===== src/rtl/renkon_ctrl_pool.sv =====
// Max-pool control stage: tracks the feature-map raster, drives the line buffer
// and comparator, and reframes the pooled map for the next stage.
module renkon_ctrl_pool #(
  parameter int unsigned LWIDTH = 10,
  parameter int unsigned D_POOL = 2
) (
  input  logic              clk,
  input  logic              xrst,
  input  logic              in_ctrl_start,
  input  logic              in_ctrl_valid,
  input  logic              in_ctrl_stop,
  input  logic [LWIDTH-1:0] w_fea_size,
  input  logic [LWIDTH-1:0] w_pool_size,
  output logic              out_ctrl_start,
  output logic              out_ctrl_valid,
  output logic              out_ctrl_stop,
  output logic              buf_we,
  output logic              buf_init,
  output logic [LWIDTH-1:0] buf_addr,
  output logic              pool_oe,
  output logic [LWIDTH-1:0] w_out_size
);

  localparam logic [LWIDTH-1:0] One = LWIDTH'(1);

  typedef enum logic [0:0] {StWait, StActive} state_e;

  state_e state_q, state_d;

  logic [LWIDTH-1:0] fea_size_q, pool_size_q, out_size_q;
  logic [LWIDTH-1:0] fea_x_q, fea_y_q, pool_x_q, pool_y_q, out_x_q, out_y_q;
  logic [LWIDTH-1:0] fea_x_d, fea_y_d, pool_x_d, pool_y_d, out_x_d, out_y_d;
  logic [LWIDTH-1:0] out_size_calc;

  logic buf_we_q, buf_init_q, emit_q, last_q, start_q;
  logic [LWIDTH-1:0] buf_addr_q;
  logic [D_POOL-1:0] valid_pipe_q, start_pipe_q, stop_pipe_q;

  logic start_acc, valid_acc;
  logic last_x, last_y, last_px, last_py, in_region;

  assign start_acc = (state_q == StWait) && in_ctrl_start;
  assign valid_acc = (state_q == StActive) && in_ctrl_valid;
  assign last_x    = fea_x_q == fea_size_q - One;
  assign last_y    = fea_y_q == fea_size_q - One;
  assign last_px   = pool_x_q == pool_size_q - One;
  assign last_py   = pool_y_q == pool_size_q - One;
  assign in_region = (out_x_q < out_size_q) && (out_y_q < out_size_q);

  // A zero pool size is illegal; keep the divider output defined anyway.
  assign out_size_calc = (w_pool_size == '0) ? '0 : w_fea_size / w_pool_size;

  always_comb begin
    state_d = state_q;
    unique case (state_q)
      StWait:   if (in_ctrl_start) state_d = StActive;
      StActive: if (out_ctrl_stop) state_d = StWait;
      default:  state_d = StWait;
    endcase
  end

  always_comb begin
    fea_x_d  = fea_x_q;
    fea_y_d  = fea_y_q;
    pool_x_d = pool_x_q;
    pool_y_d = pool_y_q;
    out_x_d  = out_x_q;
    out_y_d  = out_y_q;
    if (start_acc) begin
      fea_x_d  = '0;
      fea_y_d  = '0;
      pool_x_d = '0;
      pool_y_d = '0;
      out_x_d  = '0;
      out_y_d  = '0;
    end else if (valid_acc) begin
      if (last_x) begin
        fea_x_d  = '0;
        pool_x_d = '0;
        out_x_d  = '0;
        if (last_y) begin
          fea_y_d  = '0;
          pool_y_d = '0;
          out_y_d  = '0;
        end else begin
          fea_y_d = fea_y_q + One;
          if (last_py) begin
            pool_y_d = '0;
            out_y_d  = out_y_q + One;
          end else begin
            pool_y_d = pool_y_q + One;
          end
        end
      end else begin
        fea_x_d = fea_x_q + One;
        if (last_px) begin
          pool_x_d = '0;
          out_x_d  = out_x_q + One;
        end else begin
          pool_x_d = pool_x_q + One;
        end
      end
    end
  end

  always_ff @(posedge clk or negedge xrst) begin
    if (!xrst) begin
      state_q      <= StWait;
      fea_size_q   <= '0;
      pool_size_q  <= '0;
      out_size_q   <= '0;
      fea_x_q      <= '0;
      fea_y_q      <= '0;
      pool_x_q     <= '0;
      pool_y_q     <= '0;
      out_x_q      <= '0;
      out_y_q      <= '0;
      buf_we_q     <= 1'b0;
      buf_init_q   <= 1'b0;
      buf_addr_q   <= '0;
      emit_q       <= 1'b0;
      last_q       <= 1'b0;
      start_q      <= 1'b0;
      valid_pipe_q <= '0;
      start_pipe_q <= '0;
      stop_pipe_q  <= '0;
    end else begin
      state_q <= state_d;
      if (start_acc) begin
        fea_size_q  <= w_fea_size;
        pool_size_q <= w_pool_size;
        out_size_q  <= out_size_calc;
      end
      fea_x_q    <= fea_x_d;
      fea_y_q    <= fea_y_d;
      pool_x_q   <= pool_x_d;
      pool_y_q   <= pool_y_d;
      out_x_q    <= out_x_d;
      out_y_q    <= out_y_d;
      buf_we_q   <= valid_acc && in_region;
      buf_init_q <= valid_acc && in_region && (pool_x_q == '0) && (pool_y_q == '0);
      buf_addr_q <= valid_acc ? out_x_q : '0;
      emit_q     <= valid_acc && in_region && last_px && last_py;
      last_q     <= valid_acc && last_x && last_y;
      start_q    <= start_acc;
      valid_pipe_q <= {valid_pipe_q[D_POOL-2:0], emit_q};
      start_pipe_q <= {start_pipe_q[D_POOL-2:0], start_q};
      stop_pipe_q  <= {stop_pipe_q[D_POOL-2:0], last_q};
    end
  end

  // Upstream stop must coincide with the final pixel of the frame.
  stop_check: assert property (@(posedge clk) disable iff (!xrst)
    ((state_q == StActive) && in_ctrl_stop) |-> (in_ctrl_valid && last_x && last_y));

  assign buf_we         = buf_we_q;
  assign buf_init       = buf_init_q;
  assign buf_addr       = buf_addr_q;
  assign out_ctrl_valid = valid_pipe_q[D_POOL-1];
  assign pool_oe        = valid_pipe_q[D_POOL-2];
  assign out_ctrl_start = start_pipe_q[D_POOL-1];
  assign out_ctrl_stop  = stop_pipe_q[D_POOL-1];
  assign w_out_size     = out_size_q;

endmodule


===== config.mk =====
export PLATFORM = ihp-sg13g2
export DESIGN_NAME = renkon_ctrl_pool
export DESIGN_NICKNAME = d
export VERILOG_FILES = /design/src/rtl/renkon_ctrl_pool.sv
export SDC_FILE = /design/constraint.sdc
export NUM_CORES = 1
export LEC_CHECK = 0
export ABC_AREA = 1
export BUFFER_PORTS_ARGS = -buffer_cell sg13g2_buf_4
export CAP_MARGIN = 20
export CORE_ASPECT_RATIO = 1.75
export CORE_MARGIN = 18
export CORE_UTILIZATION = 30
export CTS_BUF_LIST = sg13g2_buf_4 sg13g2_buf_8
export DETAILED_ROUTE_END_ITERATION = 10
export GPL_ROUTABILITY_DRIVEN = 0
export PLACE_DENSITY = 0.47
export SETUP_SLACK_MARGIN = 0.1
export SYNTH_ARGS = -nofsm -noshare
export SYNTH_HDL_FRONTEND = slang
export SYNTH_SLANG_ARGS = --single-unit

===== constraint.sdc =====
create_clock -name clk -period 9.5 [get_ports clk]
set_input_delay 0.95 -clock clk [delete_from_list [all_inputs] [get_ports clk]]
set_output_delay 0.95 -clock clk [all_outputs]
set_load 0.005 [all_outputs]

==> results.md, run 1 <==
* Min-delay src: start_q
* Slew Viols, Final at 0
* DRC violations left at 0
* Xor-xnor portion of the synthesized cell area at 11.36%
* Area after DPL at 14770 um^2
* Grt Metal4 use at 0%
* Yosys top cell by area: dfrbpq_1
* Synth Flop Type: dfrbpq_1
* CTS Hold Bufs at 0
* Period Utilization, post-route at 88.52%
* Die Wd at 200.3 um
* Number of antenna violations at the first check in global routing at 0
* Via Count at 6568
* Distinct cells, synth at 39
* Clock-pin slew on the worst setup and hold paths at 0.03 ns
* GR Util All Layers at 6.197%
* Number of port buffers at 49
* Failing checks: max-fanout violations
* Antenna fix cells at 0
* Max-cap violations at 0
* Cts bufs inserted at 17
* CP Class: input port to flip-flop
* Layout cell share with drive strength beyond 1 at 14.08%
* First DRT Iteration DRCs at 305
* Hold slack at 0.1904 ns
* Congestion Overflow GR at 0
* Mapped Area at 14180 um^2
* RSZ-0062 raised after global routing: false
* Setup Fix Bufs, Post-CTS at 0
* Reg2reg end: out_y_q[1]
* Drt via density at 5.891
* Row count at 75
* Post-synthesis simple-gate area fraction at 28.04%
* Worst min-delay path class: flip-flop to flip-flop
* Worst-Skew Late Latency at 0.25 ns
* R2R depth at 24
* Pins over their fanout limit at 1
* Cell family with most CP delay: simple AND/OR/NAND/NOR gates
* Critical-path top delay cell: nand4_1
* Status: finished with violations
* Worst IR Drop VDD at 1.416 mV
* FF+latch count, synth at 112
* Maximum clock path buffer count at 2
* Drt total wl at 29.05 mm
* Worst path arrival time at 8.54 ns
* Vias in the first global route at 6578
* First-pass GRT wire length at 45.21 mm
* Crit path top cell by count: nand2_2
* Chip height at 323.6 um
* Post-synth top area share at 38.70%
* Post-synthesis sequential area ratio at 38.70%
* Reg2reg setup slack at 6.14 ns
* Area Growth Syn to Fin at 6.999%
* Total core area at 46400 um^2
* Post_cts resized at 0
* Synthesized instance count at 1035
* Synth area leaders: dfrbpq_1, xnor2_1, nand2_1
* FF-to-FF Start: fea_size_q[0]
* CTS tree: built
* GRT Metal3 Usage at 8.279%
* WP data required at 9.63 ns
* Pwr/cell area at 70.56 nW/um^2
* GRT Metal2 Usage at 17.42%
* Largest family of logic cells by synthesized area: simple AND/OR/NAND/NOR gates
* Die area at 64830 um^2
* Layout Utilization at 32.70%
* Mean Syn Cell Area at 13.70 um^2
* Clk sink count at 112
* Worst-path maximum fanout at 8
* TNS Setup at 0 ns
* WHS Endpoint: start_pipe_q[0]
* Wire per inst at 26.05 um
* Hold Path Depth at 0
* Post-synthesis compound-gate area fraction at 11.81%
* Setup-failing EPs final at 0
* # IOs at 51
* Largest net degree at the start of global routing at 17
* DP Wirelength at 24.32 mm
* Synth cell count leaders: nand2_1, inv_1, dfrbpq_1
* DRT Pass-1 Iters at 4
* Startpoint types: input port
* Antenna Nets Post-Route at 0
* Mapped Nets at 1060
* Post-route cell area at 15170 um^2
* Warnings, synthesis at 1
* H-Tree Depth at 4
* Min Tclk post-route at 8.410 ns
* Setup Skew at 0.01147 ns
* Final #Nets at 1142
* Worst Tran Pin Value at 0.4007 ns
* Fmax at 118.9 MHz
* CP Buf/Inv Count at 7
* Initial Util at 30.56%
* Tap cell count at 0
* Mux cell area share after synthesis at 1.024%
* P_leak at 2.006 uW
* Top-count cell post-synth: nand2_1
* GRT Max-Usage Layer: Metal2
* Fin. Hold Viols at 0
* Root Buffer: buf_8
* Delay of the slowest critical-path stage at 0.33 ns
* Max_slew headroom at 84.02%
* CP Capture Type: flip-flop
-- final cells by class --
cell class,count,area [um^2]
inverters,138,831.0
multi-input cells,753,7406
fillers,3141,31230
flip-flops and latches,112,5487
clock buffers,17,401.0
repair buffers,95,1047
-- where the power goes --
part | switching [uW] | internal, uW | total (uW)
sequential | 11.8 | 654 | 666
combinational | 95.6 | 64.8 | 161
clock | 111 | 131 | 244
total | 219 | 850 | 1070
-- kinds of logic after synthesis --
group	Yosys count
and+or+nand+nor	460
AOI/OAI and AO/OA	174
buffers and inverters	170
DFF	112
xor gates and xnor gates	111
muxes	8
-- registers in the layout, indices dropped and copies added, names as in the netlist --
| signal | flops |
|---|---|
| buf_addr | 10 |
| fea_size_q | 10 |
| fea_x_q | 10 |
| fea_y_q | 10 |
| out_x_q | 10 |
| out_y_q | 10 |
| pool_size_q | 10 |
| pool_x_q | 10 |
| pool_y_q | 10 |
| w_out_size | 10 |
| start_pipe_q | 2 |
| stop_pipe_q | 2 |
| valid_pipe_q | 2 |
| buf_init | 1 |
| buf_we | 1 |
| emit_q | 1 |
| last_q | 1 |
| start_q | 1 |
| state_q | 1 |
-- metal layers --
layer,wire (um),share of wire (%),up-vias
Metal4,708,2.4,0
Metal1,-,-,3596
Metal2,17790,61,2875
Metal3,10550,36,97
Metal5,0,0,-
-- worst max-delay path by stage --
stage / start / end / slack (ns) / depth (start not counted)
2_1_floorplan: w_pool_size[6] / w_out_size[0] / 2.58 / 85
3_3_place_gp: w_pool_size[7] / w_out_size[0] / 0.82 / 84
3_5_place_dp: w_pool_size[7] / w_out_size[0] / 0.78 / 84
4_1_cts: w_pool_size[7] / w_out_size[0] / 1.05 / 84
5_1_grt: w_pool_size[7] / w_out_size[0] / 0.14 / 85
6_report: w_pool_size[6] / w_out_size[0] / 1.09 / 85
-- cells in the final DEF, fill, tap and decap left out, drive strengths merged --
master,instances
a22oi,18
nor3,35
nand3,54
nand2b,17
nor4,10
and3,2
mux2,8
nor2b,15
inv,138
buf,112
a21oi,48
or2,4
xnor2,88
xor2,23
dfrbpq,112
nor2,98
o21ai,104
or4,1
nand4,13
and2,4
nand2,198
a21o,4
nand3b,9
-- stage by stage --
stage               total power [uW]  std cells  setup slack, ns
floorplan                      791.9       1035            2.583
global placement               831.8       1098           0.8230
detailed placement             834.4       1098           0.7846
CTS                             1082       1115            1.051
global route                    1118       1115           0.1360
finish                          1071       1115            1.090
Note: power is estimated with default switching activity, not from simulation.
==> run 2, diff against run 1 <==
==> constraint.sdc (replaced) <==
create_clock -name clk -period 8.63 [get_ports clk]
set_input_delay 0.863 -clock clk [delete_from_list [all_inputs] [get_ports clk]]
set_output_delay 0.863 -clock clk [all_outputs]
set_load 0.005 [all_outputs]
==> run 2 against run 1 <==
  * The flow still finishes with violations (max-fanout violations)
  * Utilization grew 0.15 points
  * Count of clock-buffer cells in the layout is the same
  * Die area is the same
  * Global-route usage shrank 0.084 points
  * Clock power grew 9.4%
  * Critical path depth grew 2
  * Register-to-register slack lost 0.95 ns
  * First-iteration DRC count grew 18%
  * Worst setup slack lost 0.30 ns
  * Power grew 10%
  * Clock skew is essentially flat
==> results.md, run 2 (same netlist as run 1, synthesis figures left out) <==
* Logic pwr share at 15.1%
* Worst-path maximum fanout at 8
* Metal3 WL post-DR at 10.38 mm
* Row count at 75
* Largest net degree at the start of global routing at 17
* Final #Nets at 1150
* First DRT Iteration DRCs at 360
* Fmax at 127.6 MHz
* Worst min-delay path class: flip-flop to flip-flop
* Chip height at 323.6 um
* Hold Path Depth at 0
* Slew Viols, Final at 0
* Cts bufs inserted at 17
* Min Tclk post-route at 7.836 ns
* Crit path top cell by count: nand2_2
* Period Utilization, post-route at 90.80%
* Failing checks: max-fanout violations
* First-pass GRT wire length at 44.34 mm
* Flop pwr share at 62.2%
* Die Wd at 200.3 um
* R2R depth at 24
* Total core area at 46400 um^2
* Most frequent cells in the layout: nand2_1, inv_1, dfrbpq_1, o21ai_1, nor2_1
* RSZ-0062 raised after global routing: false
* Clk pwr share at 22.7%
* Worst IR Drop VDD at 1.535 mV
* Net switching power at 240.3 uW
* Antenna fix cells at 0
* Max-cap violations at 0
* Tap cell count at 0
* Status: finished with violations
* CP Buf/Inv Count at 5
* P_leak at 2.001 uW
* # IOs at 51
* Fin. Hold Viols at 0
* Congestion Overflow GR at 0
* DP Wirelength at 24.30 mm
* DRC violations left at 0
* Clock-pin slew on the worst setup and hold paths at 0.03 ns
* Drt total wl at 29.10 mm
* Antenna Nets Post-Route at 0
* Maximum clock path buffer count at 2
* Startpoint types: input port
* Pins over their fanout limit at 1
* Critical-path top delay cell: and2_2
* Number of antenna violations at the first check in global routing at 0
* Net Sw Frac at 20.40%
* CP Class: input port to flip-flop
* Wire per inst at 25.91 um
* Vias in the first global route at 6407
* WP data required at 8.76 ns
* Worst-Skew Late Latency at 0.24 ns
* GR Util All Layers at 6.112%
* Area Growth Syn to Fin at 7.486%
* Delay of the slowest critical-path stage at 0.18 ns
* Max_slew headroom at 82.88%
* TNS Setup at 0 ns
* Cell count after placement at 1099
* DRT Pass-1 Iters at 4
* CTS tree: built
* Worst Tran Pin Value at 0.4294 ns
* Worst path arrival time at 7.96 ns
* DR WL Metal4 at 1.313 mm
* Die area at 64830 um^2
* Post-Layout Cell Count at 1123
* Reg2reg setup slack at 5.19 ns
* Initial Util at 30.56%
* Crit path depth at 87
* Hold slack at 0.1848 ns
* Drt via density at 5.891
* Setup Skew at 0.01196 ns
* Most common cell after layout, fill and taps aside: nand2_1
* Cell Int Power at 935.8 uW
* Wire length on Metal2 at 17.40 mm
* Layout cell share with drive strength beyond 1 at 14.25%
* Via Count at 6616
* Root Buffer: buf_8
* Clk sink count at 112
* H-Tree Depth at 4
* CP Capture Type: flip-flop
* Cell family with most CP delay: simple AND/OR/NAND/NOR gates
* Number of port buffers at 49
* Pwr/cell area at 77.29 nW/um^2
* Setup-failing EPs final at 0
## run 2: cell count changes in the layout (fill, tap and decap cells not counted)
cell / delta
and2_2: +1
buf_2: +1
buf_1: +6
buf_4: +1
and2_1: -1
## run 2: through the flow
stage / power [uW] / instance area (um^2) / setup slack (ns) / utilization [%]
3_5_place_dp: 918.4 / 14780 / 0.2561 / 31.85
2_1_floorplan: 871.8 / 14180 / 1.800 / -
6_report: 1178 / 15240 / 0.7938 / 32.84
3_3_place_gp: 916.0 / 14780 / 0.2697 / 31.85
4_1_cts: 1188 / 15180 / 0.5012 / 32.72
5_1_grt: 1226 / 15240 / 0.1146 / 32.84
## run 2: cell type report
cell class                      count  area [um^2]
Timing Repair Buffer              103         1114
Clock buffer                       17        401.0
Inverter                          138        831.0
Multi-Input combinational cell    753         7408
Sequential cell                   112         5487
Fill cell                        3140        31160
## run 2: per-layer routing
metal	GRT usage (%)	part of all wire (%)	up-vias
Metal5	0	0	-
Metal4	0	4.5	0
Metal3	7.816	36	106
Metal2	17.63	60	2895
Metal1	-	-	3615
## run 2: power groups by stage
stage	registers [uW]	logic, uW	clock network (uW)
finish	733	178	267
global route	734	199	293
CTS	733	179	276
detailed placement	740	178	0
global placement	740	176	0
floorplan	736	136	0
## run 2: worst reg2reg max path, delay by kind of cell, from the launching register on
kind            cells  stage delay (ns)
flops               1             0.22
simple gates       14             1.88
xor+xnor            2             0.35
buf+inv             7             0.79
compound gates      1             0.06
## run 2: timing repair
item                       4_1_cts  5_1_grt
setup endpoints to repair        0        1
setup buffers                    0        7
hold buffers                     0        0
gates resized for setup          0        1
## run 2: worst paths after layout
check | start | to
worst max-delay path | w_pool_size[9] | w_out_size[0]
worst min-delay path | last_q | stop_pipe_q[0]
worst max register to register | fea_size_q[0] | out_y_q[1]
worst min register to register | last_q | stop_pipe_q[0]
max in group asynchronous | xrst | buf_addr[9]
min in group asynchronous | xrst | w_out_size[9]
==> run 3, diff against run 2 <==
--- a/config.mk
+++ b/config.mk
@@ -11,7 +11,6 @@
 export CORE_ASPECT_RATIO = 1.75
 export CORE_MARGIN = 18
 export CORE_UTILIZATION = 30
-export CTS_BUF_LIST = sg13g2_buf_4 sg13g2_buf_8
 export DETAILED_ROUTE_END_ITERATION = 10
 export GPL_ROUTABILITY_DRIVEN = 0
 export PLACE_DENSITY = 0.47
==> constraint.sdc (replaced) <==
create_clock -name clk -period 8.63 [get_ports clk]
set_input_delay 0 -clock clk [delete_from_list [all_inputs] [get_ports clk]]
set_output_delay 0 -clock clk [all_outputs]
set_load 0.005 [all_outputs]
==> run 3 against run 2 <==
  * The flow still finishes with violations (max-fanout violations)
  * Cell area rose by 3.5%
  * Count of clock-buffer cells in the layout did not move
  * Global-route usage fell by 0.054 points
  * Routed wire length fell by 0.27%
  * Clock power rose by 62%
  * Sequential cell count did not move
  * Critical path type unchanged
  * Largest cell class unchanged
==> results.md, run 3 (same netlist as run 1, synthesis figures left out) <==
* Worst Tran Pin Value at 0.3915 ns
* Worst path arrival time at 7.88 ns
* CTS tree: built
* Reg2reg setup slack at 5.20 ns
* Die Wd at 200.3 um
* Max_slew headroom at 84.38%
* Via Count at 6619
* Setup-failing EPs final at 0
* Setup Skew at 0.006153 ns
* FF-to-FF Start: fea_size_q[0]
* WP data required at 8.73 ns
* Status: finished with violations
* Wire per inst at 25.70 um
* Final WS setup at 0.8545 ns
* Congestion Overflow GR at 0
* Vias in the first global route at 6531
* Cell count after placement at 1096
* Worst IR Drop VDD at 1.170 mV
* Delay of the slowest critical-path stage at 0.36 ns
* Antenna Nets Post-Route at 0
* CP Class: input port to flip-flop
* Worst-Skew Late Latency at 0.22 ns
* Min Tclk post-route at 7.775 ns
* TNS Setup at 0 ns
* Tap cell count at 0
* Fin. Hold Viols at 0
* H-Tree Depth at 4
* Post-Layout Cell Count at 1129
* Max-cap violations at 0
* Cts bufs inserted at 17
* First DRT Iteration DRCs at 350
* Pwr/cell area at 85.45 nW/um^2
* Drt total wl at 29.02 mm
* Pins over their fanout limit at 1
* WHS Endpoint: pool_size_q[7]
* Area Growth Syn to Fin at 11.29%
* Most frequent cells in the layout: nand2_1, inv_1, dfrbpq_1, o21ai_1, nor2_1
* Number of port buffers at 49
* Initial Util at 30.56%
* Root Buffer: buf_16
* GR Util All Layers at 6.058%
* Chip height at 323.6 um
* Hold Path Depth at 3
* DP Wirelength at 24.37 mm
* Number of antenna violations at the first check in global routing at 0
* DRT Pass-1 Iters at 5
* Min-delay src: w_pool_size[7]
* RSZ-0062 raised after global routing: false
* CP Capture Type: flip-flop
* Fmax at 128.6 MHz
* # IOs at 51
* Filler Cells Inserted at 3109
* Maximum clock path buffer count at 2
* Final #Nets at 1156
* First-pass GRT wire length at 44.35 mm
* Row count at 75
* Critical-path top delay cell: dlygate4sd3_1
* Period Utilization, post-route at 90.10%
* P_leak at 1.983 uW
* Reg2reg end: out_y_q[1]
* Layout cell share with drive strength beyond 1 at 14.08%
* Die area at 64830 um^2
* Worst min-delay path class: input port to flip-flop
* Clk sink count at 112
* R2R depth at 24
* Startpoint types: input port
* Crit path top cell by count: nand2_2
* Total core area at 46400 um^2
* Largest net degree at the start of global routing at 17
* Hold slack at 0.03150 ns
* Slew Viols, Final at 0
* Failing checks: max-fanout violations
* Worst-path maximum fanout at 8
* Most common cell after layout, fill and taps aside: nand2_1
* DRC violations left at 0
* Drt via density at 5.863
* Antenna fix cells at 0
* DP Worst Slack at 0.7382 ns
* Clock-pin slew on the worst setup and hold paths at 0.03 ns
-- run 3: through the flow --
step	instance area [um^2]	power (uW)	utilization, %
floorplan	14180	871.8	-
global placement	14760	915.0	31.80
detailed placement	14760	917.9	31.80
CTS	15760	1360	33.96
global route	15780	1396	34.01
finish	15780	1348	34.01
-- run 3: layout make-up --
class / instances / area, um^2 / area share, %
multi-input cells: 753 / 7408 / 46.95
flip-flops and latches: 112 / 5487 / 34.77
repair buffers: 109 / 1283 / 8.129
inverters: 138 / 831.0 / 5.266
clock buffers: 17 / 771.1 / 4.887
-- run 3: timing repair --
item / CTS / global route
gates resized for setup: 0 / 1
setup endpoints to repair: 0 / 1
endpoints found under the hold margin: 18 / 0
hold buffers: 14 / 0
setup buffers: 0 / 2
-- run 3: where the power goes --
| group | total, uW | internal, uW | switching [uW] |
|---|---|---|---|
| combinational | 181 | 74.7 | 106 |
| clock | 433 | 284 | 147 |
| sequential | 735 | 722 | 12.9 |
-- run 3: layer usage --
layer / global-route usage [%] / wire (um) / share of wire (%)
Metal5: 0 / 0 / 0
Metal2: 17.26 / 17940 / 62
Metal3: 7.800 / 10370 / 36
Metal4: 0.1480 / 719 / 2.5
-- run 3: worst max-delay path: cells and delay by family --
kind	cells	cell delay [ns]
AOI/OAI and AO/OA	11	1.73
xor gates and xnor gates	3	0.45
buffers and inverters	7	1.19
and+or+nand+nor	63	4.47
-- run 3: worst max-delay path by stage --
stage	end	from	slack, ns
floorplan	w_out_size[0]	w_pool_size[6]	2.66
global placement	w_out_size[0]	w_pool_size[7]	0.81
detailed placement	w_out_size[0]	w_pool_size[7]	0.74
CTS	w_out_size[0]	w_pool_size[9]	0.60
global route	w_out_size[0]	w_pool_size[9]	0.13
finish	w_out_size[0]	w_pool_size[9]	0.85
